$ cat src/rtl/hpdcache_mshr_sched_if.sv
// Purpose: bundles miss, refill-ack and MSHR command/result signals of the MSHR scheduler.
// Latency: none, wiring only.
// Backpressure: carries miss/ack valid-ready pairs; the MSHR side has no backpressure.
interface hpdcache_mshr_sched_if #(
  parameter int unsigned SetWidth     = 6,
  parameter int unsigned TagWidth     = 20,
  parameter int unsigned MshrSetWidth = 1,
  parameter int unsigned MshrWayWidth = 2,
  parameter int unsigned PayloadWidth = 16
);
  // miss requester
  logic                          miss_valid_i;
  logic                          miss_ready_o;
  logic [SetWidth-1:0]           miss_set_i;
  logic [TagWidth-1:0]           miss_tag_i;
  logic [PayloadWidth-1:0]       miss_payload_i;
  logic                          miss_rsp_valid_o;
  logic [1:0]                    miss_rsp_status_o;
  logic [MshrWayWidth-1:0]       miss_rsp_way_o;
  // refill ack requester
  logic                          ack_valid_i;
  logic                          ack_ready_o;
  logic [MshrSetWidth-1:0]       ack_set_i;
  logic [MshrWayWidth-1:0]       ack_way_i;
  logic                          ack_rsp_valid_o;
  // MSHR command / result
  logic                          mshr_check_o;
  logic [SetWidth-1:0]           mshr_check_set_o;
  logic [TagWidth-1:0]           mshr_check_tag_o;
  logic                          mshr_hit_i;
  logic                          mshr_alloc_full_i;
  logic [MshrWayWidth-1:0]       mshr_alloc_way_i;
  logic                          mshr_alloc_o;
  logic                          mshr_alloc_cs_o;
  logic [SetWidth+TagWidth-1:0]  mshr_alloc_nline_o;
  logic [PayloadWidth-1:0]       mshr_alloc_payload_o;
  logic                          mshr_ack_o;
  logic                          mshr_ack_cs_o;
  logic [MshrSetWidth-1:0]       mshr_ack_set_o;
  logic [MshrWayWidth-1:0]       mshr_ack_way_o;
  logic                          busy_o;

  // requesters and MSHR model drive the inputs, observe the outputs
  modport master (
    output miss_valid_i, miss_set_i, miss_tag_i, miss_payload_i,
    output ack_valid_i, ack_set_i, ack_way_i,
    output mshr_hit_i, mshr_alloc_full_i, mshr_alloc_way_i,
    input  miss_ready_o, miss_rsp_valid_o, miss_rsp_status_o, miss_rsp_way_o,
    input  ack_ready_o, ack_rsp_valid_o,
    input  mshr_check_o, mshr_check_set_o, mshr_check_tag_o,
    input  mshr_alloc_o, mshr_alloc_cs_o, mshr_alloc_nline_o, mshr_alloc_payload_o,
    input  mshr_ack_o, mshr_ack_cs_o, mshr_ack_set_o, mshr_ack_way_o,
    input  busy_o
  );

  // the scheduler
  modport slave (
    input  miss_valid_i, miss_set_i, miss_tag_i, miss_payload_i,
    input  ack_valid_i, ack_set_i, ack_way_i,
    input  mshr_hit_i, mshr_alloc_full_i, mshr_alloc_way_i,
    output miss_ready_o, miss_rsp_valid_o, miss_rsp_status_o, miss_rsp_way_o,
    output ack_ready_o, ack_rsp_valid_o,
    output mshr_check_o, mshr_check_set_o, mshr_check_tag_o,
    output mshr_alloc_o, mshr_alloc_cs_o, mshr_alloc_nline_o, mshr_alloc_payload_o,
    output mshr_ack_o, mshr_ack_cs_o, mshr_ack_set_o, mshr_ack_way_o,
    output busy_o
  );
endinterface

$ cat src/rtl/hpdcache_mshr_sched.sv
// Purpose: serialises miss check/alloc and refill ack commands onto the single MSHR command port.
// Latency: miss check at accept cycle, outcome/alloc 1 cycle later; ack cmd at accept, ack rsp 1 cycle later.
// Backpressure: miss_ready/ack_ready drop while evaluating or when the other requester wins; ack starvation bounded.
module hpdcache_mshr_sched #(
  parameter int unsigned SetWidth     = 6,
  parameter int unsigned TagWidth     = 20,
  parameter int unsigned MshrSetWidth = 1,
  parameter int unsigned MshrWayWidth = 2,
  parameter int unsigned PayloadWidth = 16,
  parameter int unsigned AckStarveMax = 4
) (
  input logic                   clk_i,
  input logic                   rst_ni,
  hpdcache_mshr_sched_if.slave  bus
);
  localparam int unsigned StarveW = $clog2(AckStarveMax + 1);
  localparam logic [StarveW-1:0] StarveMaxV = StarveW'(AckStarveMax);

  localparam logic [1:0] StAlloc = 2'b00;
  localparam logic [1:0] StHit   = 2'b01;
  localparam logic [1:0] StFull  = 2'b10;

  typedef enum logic {IDLE, EVAL} state_e;

  state_e                  state_q;
  logic [StarveW-1:0]      starve_q;
  logic [SetWidth-1:0]     set_q;
  logic [TagWidth-1:0]     tag_q;
  logic [PayloadWidth-1:0] payload_q;
  logic                    ack_rsp_q;

  logic in_idle;
  logic in_eval;
  logic ack_wins;
  logic miss_acc;
  logic ack_acc;
  logic do_alloc;

  // Outputs are qualified by rst_ni so every output reads 0 while reset is held,
  // including mid-EVAL where this suppresses the response and the alloc.
  assign in_idle  = rst_ni && (state_q == IDLE);
  assign in_eval  = rst_ni && (state_q == EVAL);
  assign ack_wins = bus.ack_valid_i && (!bus.miss_valid_i || (starve_q == StarveMaxV));
  assign miss_acc = bus.miss_valid_i && bus.miss_ready_o;
  assign ack_acc  = bus.ack_valid_i && bus.ack_ready_o;
  assign do_alloc = in_eval && !bus.mshr_hit_i && !bus.mshr_alloc_full_i;

  assign bus.miss_ready_o    = in_idle && !ack_wins;
  assign bus.ack_ready_o     = in_idle && (ack_wins || !bus.miss_valid_i);
  assign bus.ack_rsp_valid_o = ack_rsp_q;
  assign bus.busy_o          = in_eval;

  // Command and response decode: check/ack only from IDLE, alloc/outcome only from EVAL,
  // so check/alloc and ack can never coincide.
  always_comb begin
    bus.mshr_check_o         = miss_acc;
    bus.mshr_check_set_o     = '0;
    bus.mshr_check_tag_o     = '0;
    bus.mshr_alloc_o         = do_alloc;
    bus.mshr_alloc_cs_o      = do_alloc;
    bus.mshr_alloc_nline_o   = '0;
    bus.mshr_alloc_payload_o = '0;
    bus.mshr_ack_o           = ack_acc;
    bus.mshr_ack_cs_o        = ack_acc;
    bus.mshr_ack_set_o       = '0;
    bus.mshr_ack_way_o       = '0;
    bus.miss_rsp_valid_o     = in_eval;
    bus.miss_rsp_status_o    = StAlloc;
    bus.miss_rsp_way_o       = '0;
    if (rst_ni) begin
      bus.mshr_ack_set_o = bus.ack_set_i;
      bus.mshr_ack_way_o = bus.ack_way_i;
    end
    if (in_idle) begin
      bus.mshr_check_set_o = bus.miss_set_i;
      bus.mshr_check_tag_o = bus.miss_tag_i;
    end
    if (in_eval) begin
      // the MSHR compares the latched tag during this cycle
      bus.mshr_check_set_o = set_q;
      bus.mshr_check_tag_o = tag_q;
      if (bus.mshr_hit_i) begin
        bus.miss_rsp_status_o = StHit;
      end else if (bus.mshr_alloc_full_i) begin
        bus.miss_rsp_status_o = StFull;
      end else begin
        bus.miss_rsp_status_o    = StAlloc;
        bus.miss_rsp_way_o       = bus.mshr_alloc_way_i;
        bus.mshr_alloc_nline_o   = {tag_q, set_q};
        bus.mshr_alloc_payload_o = payload_q;
      end
    end
  end

  // FSM, miss latch, ack response strobe and ack starvation counter.
  always_ff @(posedge clk_i or negedge rst_ni) begin
    if (!rst_ni) begin
      state_q   <= IDLE;
      starve_q  <= '0;
      set_q     <= '0;
      tag_q     <= '0;
      payload_q <= '0;
      ack_rsp_q <= 1'b0;
    end else begin
      ack_rsp_q <= ack_acc;

      if (bus.ack_valid_i && !ack_acc) begin
        if (starve_q != StarveMaxV) begin
          starve_q <= starve_q + 1'b1;
        end
      end else begin
        starve_q <= '0;
      end

      case (state_q)
        IDLE: begin
          if (miss_acc) begin
            set_q     <= bus.miss_set_i;
            tag_q     <= bus.miss_tag_i;
            payload_q <= bus.miss_payload_i;
            state_q   <= EVAL;
          end
        end
        EVAL: state_q <= IDLE;
        default: state_q <= IDLE;
      endcase
    end
  end
endmodule

$ cat src/flat_wrapper.sv
// flat-port wrapper written by rule: the top's interface ports become plain ports
module hpdcache_mshr_sched_flat 
#(
  parameter int unsigned SetWidth     = 6,
  parameter int unsigned TagWidth     = 20,
  parameter int unsigned MshrSetWidth = 1,
  parameter int unsigned MshrWayWidth = 2,
  parameter int unsigned PayloadWidth = 16,
  parameter int unsigned AckStarveMax = 4
)
  (clk_i, rst_ni, bus_miss_valid_i, bus_miss_set_i, bus_miss_tag_i, bus_miss_payload_i, bus_ack_valid_i, bus_ack_set_i, bus_ack_way_i, bus_mshr_hit_i, bus_mshr_alloc_full_i, bus_mshr_alloc_way_i, bus_miss_ready_o, bus_miss_rsp_valid_o, bus_miss_rsp_status_o, bus_miss_rsp_way_o, bus_ack_ready_o, bus_ack_rsp_valid_o, bus_mshr_check_o, bus_mshr_check_set_o, bus_mshr_check_tag_o, bus_mshr_alloc_o, bus_mshr_alloc_cs_o, bus_mshr_alloc_nline_o, bus_mshr_alloc_payload_o, bus_mshr_ack_o, bus_mshr_ack_cs_o, bus_mshr_ack_set_o, bus_mshr_ack_way_o, bus_busy_o);
  hpdcache_mshr_sched_if #(.SetWidth(SetWidth), .TagWidth(TagWidth), .MshrSetWidth(MshrSetWidth), .MshrWayWidth(MshrWayWidth), .PayloadWidth(PayloadWidth)) bus_i ();
  input logic clk_i;
  input logic rst_ni;
  input wire logic [$bits(bus_i.miss_valid_i)-1:0] bus_miss_valid_i;
  input wire logic [$bits(bus_i.miss_set_i)-1:0] bus_miss_set_i;
  input wire logic [$bits(bus_i.miss_tag_i)-1:0] bus_miss_tag_i;
  input wire logic [$bits(bus_i.miss_payload_i)-1:0] bus_miss_payload_i;
  input wire logic [$bits(bus_i.ack_valid_i)-1:0] bus_ack_valid_i;
  input wire logic [$bits(bus_i.ack_set_i)-1:0] bus_ack_set_i;
  input wire logic [$bits(bus_i.ack_way_i)-1:0] bus_ack_way_i;
  input wire logic [$bits(bus_i.mshr_hit_i)-1:0] bus_mshr_hit_i;
  input wire logic [$bits(bus_i.mshr_alloc_full_i)-1:0] bus_mshr_alloc_full_i;
  input wire logic [$bits(bus_i.mshr_alloc_way_i)-1:0] bus_mshr_alloc_way_i;
  output wire logic [$bits(bus_i.miss_ready_o)-1:0] bus_miss_ready_o;
  output wire logic [$bits(bus_i.miss_rsp_valid_o)-1:0] bus_miss_rsp_valid_o;
  output wire logic [$bits(bus_i.miss_rsp_status_o)-1:0] bus_miss_rsp_status_o;
  output wire logic [$bits(bus_i.miss_rsp_way_o)-1:0] bus_miss_rsp_way_o;
  output wire logic [$bits(bus_i.ack_ready_o)-1:0] bus_ack_ready_o;
  output wire logic [$bits(bus_i.ack_rsp_valid_o)-1:0] bus_ack_rsp_valid_o;
  output wire logic [$bits(bus_i.mshr_check_o)-1:0] bus_mshr_check_o;
  output wire logic [$bits(bus_i.mshr_check_set_o)-1:0] bus_mshr_check_set_o;
  output wire logic [$bits(bus_i.mshr_check_tag_o)-1:0] bus_mshr_check_tag_o;
  output wire logic [$bits(bus_i.mshr_alloc_o)-1:0] bus_mshr_alloc_o;
  output wire logic [$bits(bus_i.mshr_alloc_cs_o)-1:0] bus_mshr_alloc_cs_o;
  output wire logic [$bits(bus_i.mshr_alloc_nline_o)-1:0] bus_mshr_alloc_nline_o;
  output wire logic [$bits(bus_i.mshr_alloc_payload_o)-1:0] bus_mshr_alloc_payload_o;
  output wire logic [$bits(bus_i.mshr_ack_o)-1:0] bus_mshr_ack_o;
  output wire logic [$bits(bus_i.mshr_ack_cs_o)-1:0] bus_mshr_ack_cs_o;
  output wire logic [$bits(bus_i.mshr_ack_set_o)-1:0] bus_mshr_ack_set_o;
  output wire logic [$bits(bus_i.mshr_ack_way_o)-1:0] bus_mshr_ack_way_o;
  output wire logic [$bits(bus_i.busy_o)-1:0] bus_busy_o;
  assign bus_i.miss_valid_i = bus_miss_valid_i;
  assign bus_i.miss_set_i = bus_miss_set_i;
  assign bus_i.miss_tag_i = bus_miss_tag_i;
  assign bus_i.miss_payload_i = bus_miss_payload_i;
  assign bus_i.ack_valid_i = bus_ack_valid_i;
  assign bus_i.ack_set_i = bus_ack_set_i;
  assign bus_i.ack_way_i = bus_ack_way_i;
  assign bus_i.mshr_hit_i = bus_mshr_hit_i;
  assign bus_i.mshr_alloc_full_i = bus_mshr_alloc_full_i;
  assign bus_i.mshr_alloc_way_i = bus_mshr_alloc_way_i;
  assign bus_miss_ready_o = bus_i.miss_ready_o;
  assign bus_miss_rsp_valid_o = bus_i.miss_rsp_valid_o;
  assign bus_miss_rsp_status_o = bus_i.miss_rsp_status_o;
  assign bus_miss_rsp_way_o = bus_i.miss_rsp_way_o;
  assign bus_ack_ready_o = bus_i.ack_ready_o;
  assign bus_ack_rsp_valid_o = bus_i.ack_rsp_valid_o;
  assign bus_mshr_check_o = bus_i.mshr_check_o;
  assign bus_mshr_check_set_o = bus_i.mshr_check_set_o;
  assign bus_mshr_check_tag_o = bus_i.mshr_check_tag_o;
  assign bus_mshr_alloc_o = bus_i.mshr_alloc_o;
  assign bus_mshr_alloc_cs_o = bus_i.mshr_alloc_cs_o;
  assign bus_mshr_alloc_nline_o = bus_i.mshr_alloc_nline_o;
  assign bus_mshr_alloc_payload_o = bus_i.mshr_alloc_payload_o;
  assign bus_mshr_ack_o = bus_i.mshr_ack_o;
  assign bus_mshr_ack_cs_o = bus_i.mshr_ack_cs_o;
  assign bus_mshr_ack_set_o = bus_i.mshr_ack_set_o;
  assign bus_mshr_ack_way_o = bus_i.mshr_ack_way_o;
  assign bus_busy_o = bus_i.busy_o;
  hpdcache_mshr_sched #(.SetWidth(SetWidth), .TagWidth(TagWidth), .MshrSetWidth(MshrSetWidth), .MshrWayWidth(MshrWayWidth), .PayloadWidth(PayloadWidth), .AckStarveMax(AckStarveMax)) u_core (.clk_i(clk_i), .rst_ni(rst_ni), .bus(bus_i));
endmodule
$ cat config.mk
export PLATFORM = ihp-sg13g2
export DESIGN_NAME = hpdcache_mshr_sched_flat
export DESIGN_NICKNAME = d
export VERILOG_FILES = /design/src/rtl/hpdcache_mshr_sched_if.sv /design/src/rtl/hpdcache_mshr_sched.sv /design/src/flat_wrapper.sv
export SDC_FILE = /design/constraint.sdc
export NUM_CORES = 1
export LEC_CHECK = 0
export BUFFER_PORTS_ARGS = -buffer_cell sg13g2_buf_4
export CAP_MARGIN = 15
export CELL_PAD_IN_SITES_DETAIL_PLACEMENT = 1
export CELL_PAD_IN_SITES_GLOBAL_PLACEMENT = 1
export CORE_UTILIZATION = 34
export DETAILED_ROUTE_END_ITERATION = 8
export MAX_ROUTING_LAYER = Metal4
export PLACE_DENSITY_LB_ADDON = 0.3
export SETUP_SLACK_MARGIN = 0.3
export SYNTH_ARGS = -nofsm -noshare
export SYNTH_HDL_FRONTEND = slang
export SYNTH_SLANG_ARGS = --single-unit
$ cat constraint.sdc
create_clock -name clk_i -period 0.98 [get_ports clk_i]
set_input_delay 0.147 -clock clk_i [delete_from_list [all_inputs] [get_ports clk_i]]
set_output_delay 0.147 -clock clk_i [all_outputs]
set_load 0.02 [all_outputs]
# Word-level counts from Yosys, hierarchy flattened
# Index checks and enable logic that the tools add are counted.
[word_totals]
elab_cells = 51
out_inout_bits = 85
reg_bits = 47
input_bits = 53
[classes]
addsub = 1
reduce_logical = 18
n_bitwise = 1
eq_ne = 3
muxes = 22
[ops]
columns = ["op", "count"]
rows = [
  ["$mux 26", 3],
  ["$mux 16", 3],
  ["$mux 20", 2],
  ["$mux 2", 7],
  ["$mux 6", 2],
  ["$logic_and 1x1->1", 10],
  ["$mux 3", 2],
  ["$logic_not 1->1", 5],
  ["$add 3x1->3 const B", 1],
  ["$eq 3x3->1 const B", 1],
  ["$ne 3x3->1 const B", 1],
  ["$logic_or 1x1->1", 2],
  ["$mux 1", 2],
  ["$ne 2x2->1 const B", 1],
  ["$pmux 1 s2", 1],
  ["$reduce_and 2->1", 1],
  ["$not 1->1", 1],
]

# Depth between registers and ports, before layout
# Gate-level depths: netlist (run 1).
[depth]
word_depth = 9
ltp_mapped = 6
mapped_depth_nobuf = 4

# Worst setup path after synthesis (run 1)
# OpenSTA, ideal clock, no wires.
[synth_timing]
path_type = "flip-flop to output port"
start = "register u_core.starve_q[1]"
end = "output port bus_mshr_ack_o"
path_stages_with_launch = 6
n_path_buf = 1
required_ps = 833
arrival_time_ps = 830
path_slack_ps = 3
path_cell_list = "dfrbpq_1 > nand2b_2 > o21ai_1 > nand2_1 > nor2_1 > buf_1"
[synth_via]
elab_chain_len = 6
[synth_rtl]
columns = ["element", "line_no", "text"]
rows = [
  ["from (decl)", "hpdcache_mshr_sched.sv:26", "logic [StarveW-1:0] starve_q;"],
  ["from (signal assigned)", "hpdcache_mshr_sched.sv:109", "starve_q <= starve_q + 1'b1;"],
  ["$eq 3x3->1", "hpdcache_mshr_sched.sv:43", "assign ack_wins = bus.ack_valid_i && (!bus.miss_valid_i || (starve_q == StarveMaxV));"],
  ["$logic_or 1x1->1", "hpdcache_mshr_sched.sv:43", ""],
  ["$logic_and 1x1->1", "hpdcache_mshr_sched.sv:43", ""],
  ["$logic_or 1x1->1", "hpdcache_mshr_sched.sv:49", "assign bus.ack_ready_o = in_idle && (ack_wins || !bus.miss_valid_i);"],
  ["$logic_and 1x1->1", "hpdcache_mshr_sched.sv:49", ""],
  ["$logic_and 1x1->1", "hpdcache_mshr_sched.sv:45", "assign ack_acc = bus.ack_valid_i && bus.ack_ready_o;"],
  ["to (decl)", "flat_wrapper.sv:38", "output wire logic [$bits(bus_i.mshr_ack_o)-1:0] bus_mshr_ack_o;"],
]
# Every way passes these cells.

# Worst setup path after layout (run 1)
[layout_timing]
start = "register u_core.state_q"
end = "output port bus_mshr_alloc_nline_o[25]"
[layout_via]
elab_chain_len = 2
[layout_rtl]
columns = ["element", "line_no", "text"]
rows = [
  ["from (decl)", "hpdcache_mshr_sched.sv:25", "state_e state_q;"],
  ["from (signal assigned)", "hpdcache_mshr_sched.sv:98", "state_q <= IDLE;"],
  ["from (signal assigned)", "hpdcache_mshr_sched.sv:121", "state_q <= EVAL;"],
  ["from (signal assigned)", "hpdcache_mshr_sched.sv:124", "EVAL: state_q <= IDLE;"],
  ["$logic_and 1x1->1", "hpdcache_mshr_sched.sv:42", "assign in_eval = rst_ni && (state_q == EVAL);"],
  ["$mux 26", "hpdcache_mshr_sched.sv:78", "if (in_eval) begin"],
  ["to (decl)", "flat_wrapper.sv:36", "output wire logic [$bits(bus_i.mshr_alloc_nline_o)-1:0] bus_mshr_alloc_nline_o;"],
]
# Every way passes these cells.

==> metrics, run 1 <==
Final Wtd Congestion=0.647; clock slew at reported path FFs=0.05 ns; Syn. warnings=1; syn_nets=286; Clock Latency Late Sink=0.23 ns; Slew @ Worst Pin=0.257 ns; Synth cell types=18; final WL=15,100 µm; sequential area share after synthesis=0.476; Crit path arrival time=1.15 ns; Setup WS post-layout=-0.313 ns; root buf cell=buf_4; Synth Cell Area=0.00483 mm²; Pwr Density=555 mW/mm²; full die area=0.0238 mm²; clk sinks=47; pin count of the biggest net entering global routing=9; worst vdd ir=5.75 mV; Hold Fails Final Rpt=0; non-filler cells in the finished layout=447; crit path capture type=output pin; fmax=774 MHz; first-pass GRT wire length=20,100 µm; minimum clock period=1.29 ns; max-slew violations=0; tap cells=0; # DRC=0; cells along the critical path=nand2_2 > nor3_2 > buf_2 > buf_8 > buf_8 > and2_2 > buf_8; CTS tree=built; Routed Antenna Nets=0; placeable core region=0.0139 mm²; Detailed Routing Iterations Pass 1=4; Slew HR=0.897; CP max FO=5; fin crit share=1.32; # IOs=138; drt wl/cell=33.9 µm; biggest area consumer among synthesized cells=dfrbpq_1; die height=154 µm; status=finished, violations left; gr usage total=0.106; Nets=496; CP most frequent cell=buf_8; final setup vio count=127; total CTS buffers=9; Worst Skew=0.00808 ns; clk buf depth=2; Area growth, synth to finish=93.4%; Overall Power=5190 µW; Worst R2R Path Depth=10; Placed Area=0.00708 mm²; slowest CP cell=dfrbpq_2; Crit Path Class=reg -> out; cell area after layout=0.00935 mm²; initial core utilization=0.348; DR iter-0 viols=95; vias=2,395; Antenna Cells=0; max-fanout violation count=0; number of global-route vias before repair=2,584; WP data required=0.83 ns; port bufs=137; Avg Cell Area, Syn=20.7 µm²; placed cells=390; #FFs+latches synth=47; Via density=5.36; layout cell share with drive strength beyond 1=0.593; Hold Crit Depth=2; RSZ-0062 raised after global routing=true; dpl ws=-0.0926 ns; top cells by area, synth=dfrbpq_1, mux2_1, and2_1; largest stage delay on the critical path=0.21 ns; Mapped Cells=233; post-synth top area share=0.476; FP Rows=31; Critical Path Source Type=register; Hold Slack=0.103 ns; initial antenna violation count=0; die width=154 µm; HP Class=in -> reg; HPWL Detailed=9560 µm; total gr overflow=0; failing checks=setup timing; Leakage Power=0.389 µW; Max-Cap Viols=0; CTS H-tree depth=3
what timing repair did:
action                                  in CTS  in global routing
hold buffers                                 0                  0
setup buffers                               26                 16
endpoints found under the setup margin     144                132
pin swaps                                    5                  8
gates cloned                                 0                  0
gates resized for setup                    102                 75
layout by cell type (no fill, tap or decap):
cell,Yosys,layout
dfrbpq_2,0,3
nor3_1,4,2
buf_4,0,75
nor2_2,1,2
a21oi_2,0,1
and2_2,0,48
nor3_2,0,2
nand2_1,2,1
xnor2_1,1,1
buf_8,6,89
o21ai_1,5,5
inv_1,3,3
nor2b_1,2,1
buf_1,6,29
inv_8,0,1
nor2_1,2,1
dfrbpq_1,47,44
nand3_1,1,1
nor2b_2,0,1
mux2_1,68,68
buf_2,3,11
nand2b_2,3,3
buf_16,4,28
and2_1,74,26
nand2_2,0,1
kinds of logic (layout without fill, tap and decap cells):
family          count (synthesis)  count (layout)  share of synthesized area
compound gates                  6               6                     0.0113
simple gates                   89              89                      0.169
xor+xnor                        1               1                    0.00300
mux                            68              68                      0.255
flops                          47              47                      0.476
buf+inv                        22             236                     0.0848
synth_stat cells, drive strengths merged:
library cell	instances
nor3	4
nor2	3
and2	74
nand2b	3
xnor2	1
buf	19
a21oi	1
o21ai	5
nand3	1
dfrbpq	47
nor2b	2
inv	3
mux2	68
nand2	2
routing by layer:
metal / global-route usage / vias up / routed length, µm
Metal3: 0.108 / 22 / 5430
Metal5: - / - / 0
Metal2: 0.210 / 1123 / 9590
Metal4: 0 / 0 / 114
Metal1: - / 1250 / -
where the power goes:
group / total [µW] / switching (µW) / internal, µW
Combinational: 1230 / 404 / 821
Sequential: 3110 / 148 / 2960
Clock: 855 / 456 / 399
Total: 5190 / 1010 / 4180
metrics by stage:
step / util / TNS [ns]
2_1_floorplan: - / 0
6_report: 0.673 / -30.14
3_5_place_dp: 0.510 / -5.48
4_1_cts: 0.602 / -25.11
3_3_place_gp: 0.510 / -4.81
5_1_grt: 0.673 / -39.32
cell type report:
class                      instances  area (µm²)
clock inverter                     1        5.44
clock buffer                      14         167
sequential                        47        2310
timing repair buffer             218        4600
multi-input combinational        164        2240
fill                             751        4540
inverter                           3        29.0
critical path: cells and delay by family (launching register included):
family	cells	cell delay (ns)
buffers and inverters	4	0.39
DFF	1	0.21
and+or+nand+nor	3	0.32
worst paths after layout:
check	from	endpoint	slack, ns
worst max-delay path	u_core.state_q$_DFF_PN0_	bus_mshr_alloc_nline_o[25]	-0.31
worst min-delay path	bus_miss_payload_i[12]	u_core.payload_q[12]$_DFFE_PN0P_	0.10
worst max register to register	u_core.state_q$_DFF_PN0_	u_core.tag_q[18]$_DFFE_PN0P_	-0.30
worst min register to register	u_core.payload_q[14]$_DFFE_PN0P_	u_core.payload_q[14]$_DFFE_PN0P_	0.32
max in group asynchronous	rst_ni	u_core.payload_q[4]$_DFFE_PN0P_	0.34
min in group asynchronous	rst_ni	u_core.tag_q[19]$_DFFE_PN0P_	0.20
registers in the layout, indices dropped and copies added (netlist names):
register and count:
u_core.state_q 1, u_core.payload_q 16, u_core.starve_q 3, u_core.set_q 6, u_core.bus.ack_rsp_valid_o 1, u_core.tag_q 20
No activity file was read; power rests on OpenSTA's default activity.
==> inputs of run 2 (changes only) <==
--- a/config.mk
+++ b/config.mk
@@ -7,13 +7,14 @@
 export LEC_CHECK = 0
 export BUFFER_PORTS_ARGS = -buffer_cell sg13g2_buf_4
 export CAP_MARGIN = 15
-export CELL_PAD_IN_SITES_DETAIL_PLACEMENT = 1
+export CELL_PAD_IN_SITES_DETAIL_PLACEMENT = 0
 export CELL_PAD_IN_SITES_GLOBAL_PLACEMENT = 1
 export CORE_UTILIZATION = 34
 export DETAILED_ROUTE_END_ITERATION = 8
 export MAX_ROUTING_LAYER = Metal4
 export PLACE_DENSITY_LB_ADDON = 0.3
 export SETUP_SLACK_MARGIN = 0.3
+export SLEW_MARGIN = 10
 export SYNTH_ARGS = -nofsm -noshare
 export SYNTH_HDL_FRONTEND = slang
 export SYNTH_SLANG_ARGS = --single-unit
==> metrics, run 2 (synthesis results as in run 1) <==
clk buf depth=2; worst reg2reg path startpoint=u_core.state_q$_DFF_PN0_; clock slew at reported path FFs=0.05 ns; commonest non-fill, non-tap cell in the layout=buf_8; max-slew violations=0; total gr overflow=0; Detailed Routing Iterations Pass 1=4; tap cells=0; RSZ-0062 raised after global routing=true; placeable core region=0.0139 mm²; vias=2,191; Area growth, synth to finish=89.1%; Crit path arrival time=1.07 ns; max reg flops=20; fin crit share=1.24; drt wl/cell=26.8 µm; initial core utilization=0.348; status=finished, violations left; Clock Latency Late Sink=0.23 ns; largest registers=u_core.tag_q (20), u_core.payload_q (16), u_core.set_q (6); root buf cell=buf_4; cells along the critical path=nand2_2 > nor3_2 > buf_2 > buf_8 > buf_16 > and2_2 > buf_8; Routed Antenna Nets=0; first-pass GRT wire length=17,400 µm; CTS tree=built; layout cell share with drive strength beyond 1=0.586; CTS H-tree depth=3; largest stage delay on the critical path=0.21 ns; initial antenna violation count=0; Critical Path Source Type=register; die height=154 µm; max-fanout violation count=0; total CTS buffers=9; full die area=0.0238 mm²; # IOs=138; largest register by flop count=u_core.tag_q; port bufs=137; Setup WS post-layout=-0.237 ns; clk sinks=47; Final Wtd Congestion=0.647; number of global-route vias before repair=2,493; final setup vio count=123; # DRC=0; FP Rows=31; Max-Cap Viols=0; fmax=822 MHz; WP data required=0.83 ns; die width=154 µm; Hold Fails Final Rpt=0; Antenna Cells=0; gr usage total=0.0911; HP Class=in -> reg; failing checks=setup timing; HPWL Detailed=9010 µm; Nets=493; CP max FO=8; Crit Path Class=reg -> out; CP most frequent cell=buf_8; final WL=11,900 µm; crit path capture type=output pin; Critical path origin=u_core.state_q$_DFF_PN0_; Hold Slack=0.101 ns; minimum clock period=1.22 ns; DR iter-0 viols=73; Via density=4.93; slowest CP cell=dfrbpq_2; Pwr Density=559 mW/mm²; most frequent cells in the layout=buf_8, buf_4, mux2_1; Slew HR=0.905; Worst Skew=0.00650 ns; hold path start=bus_miss_payload_i[4]; Overall Power=5110 µW; Slew @ Worst Pin=0.238 ns; pin count of the biggest net entering global routing=9; Leakage Power=0.432 µW; worst vdd ir=7.85 mV
==> run 2: per-stage QoR <==
step,cell area [µm²],TNS (ns),utilization,std cells,setup slack [ns]
2_1_floorplan,4950,0,-,233,0.0511
3_3_place_gp,7080,-4.81,0.510,390,-0.104
3_5_place_dp,7080,-5.18,0.510,390,-0.0815
4_1_cts,8500,-18.23,0.612,423,-0.265
5_1_grt,9140,-27.15,0.658,444,-0.307
6_report,9140,-19.13,0.658,444,-0.237
==> run 2: path summary, 6_finish.rpt <==
kind / end / slack, ns / cells after the start
worst min-delay path: u_core.payload_q[4]$_DFFE_PN0P_ / 0.10 / 2
worst max register to register: u_core.payload_q[3]$_DFFE_PN0P_ / -0.17 / 9
worst min register to register: u_core.payload_q[14]$_DFFE_PN0P_ / 0.32 / 1
max in group asynchronous: u_core.payload_q[8]$_DFFE_PN0P_ / 0.35 / 5
worst max-delay path: bus_mshr_alloc_nline_o[13] / -0.24 / 7
min in group asynchronous: u_core.set_q[2]$_DFFE_PN0P_ / 0.13 / 2
==> run 2: what timing repair did <==
action                                  in CTS  in global routing
resized for setup                          117                 50
pin swaps                                    6                 11
endpoints found under the setup margin     144                132
setup buffers                               18                 21
hold buffers                                 0                  0
gates cloned                                 0                  0
==> run 2: layout make-up <==
cell class              instances  area (µm²)
clock inverters                 1        5.44
multi-input cells             164        2230
repair buffers                215        4410
fillers                       641        4750
flip-flops and latches         47        2310
clock buffers                  14         167
inverters                       3        21.8
==> run 2: critical path: cells and delay by family (launching register included) <==
family	cells	cell delay, ns
buf+inv	4	0.37
simple gates	3	0.28
flops	1	0.21
==> run 2: power by group <==
part | internal, µW | switching [µW] | total [µW]
clock | 398 | 446 | 845
combinational | 807 | 363 | 1170
sequential | 2960 | 131 | 3090
total | 4170 | 941 | 5110
==> run 2: layer usage <==
metal | share of wire | vias up | global-route usage | wire length (µm)
Metal3 | 0.41 | 6 | 0.102 | 4930
Metal2 | 0.58 | 948 | 0.169 | 6960
Metal1 | - | 1237 | - | -
Metal5 | 0 | - | - | 0
Metal4 | 0.0019 | 0 | 0 | 23
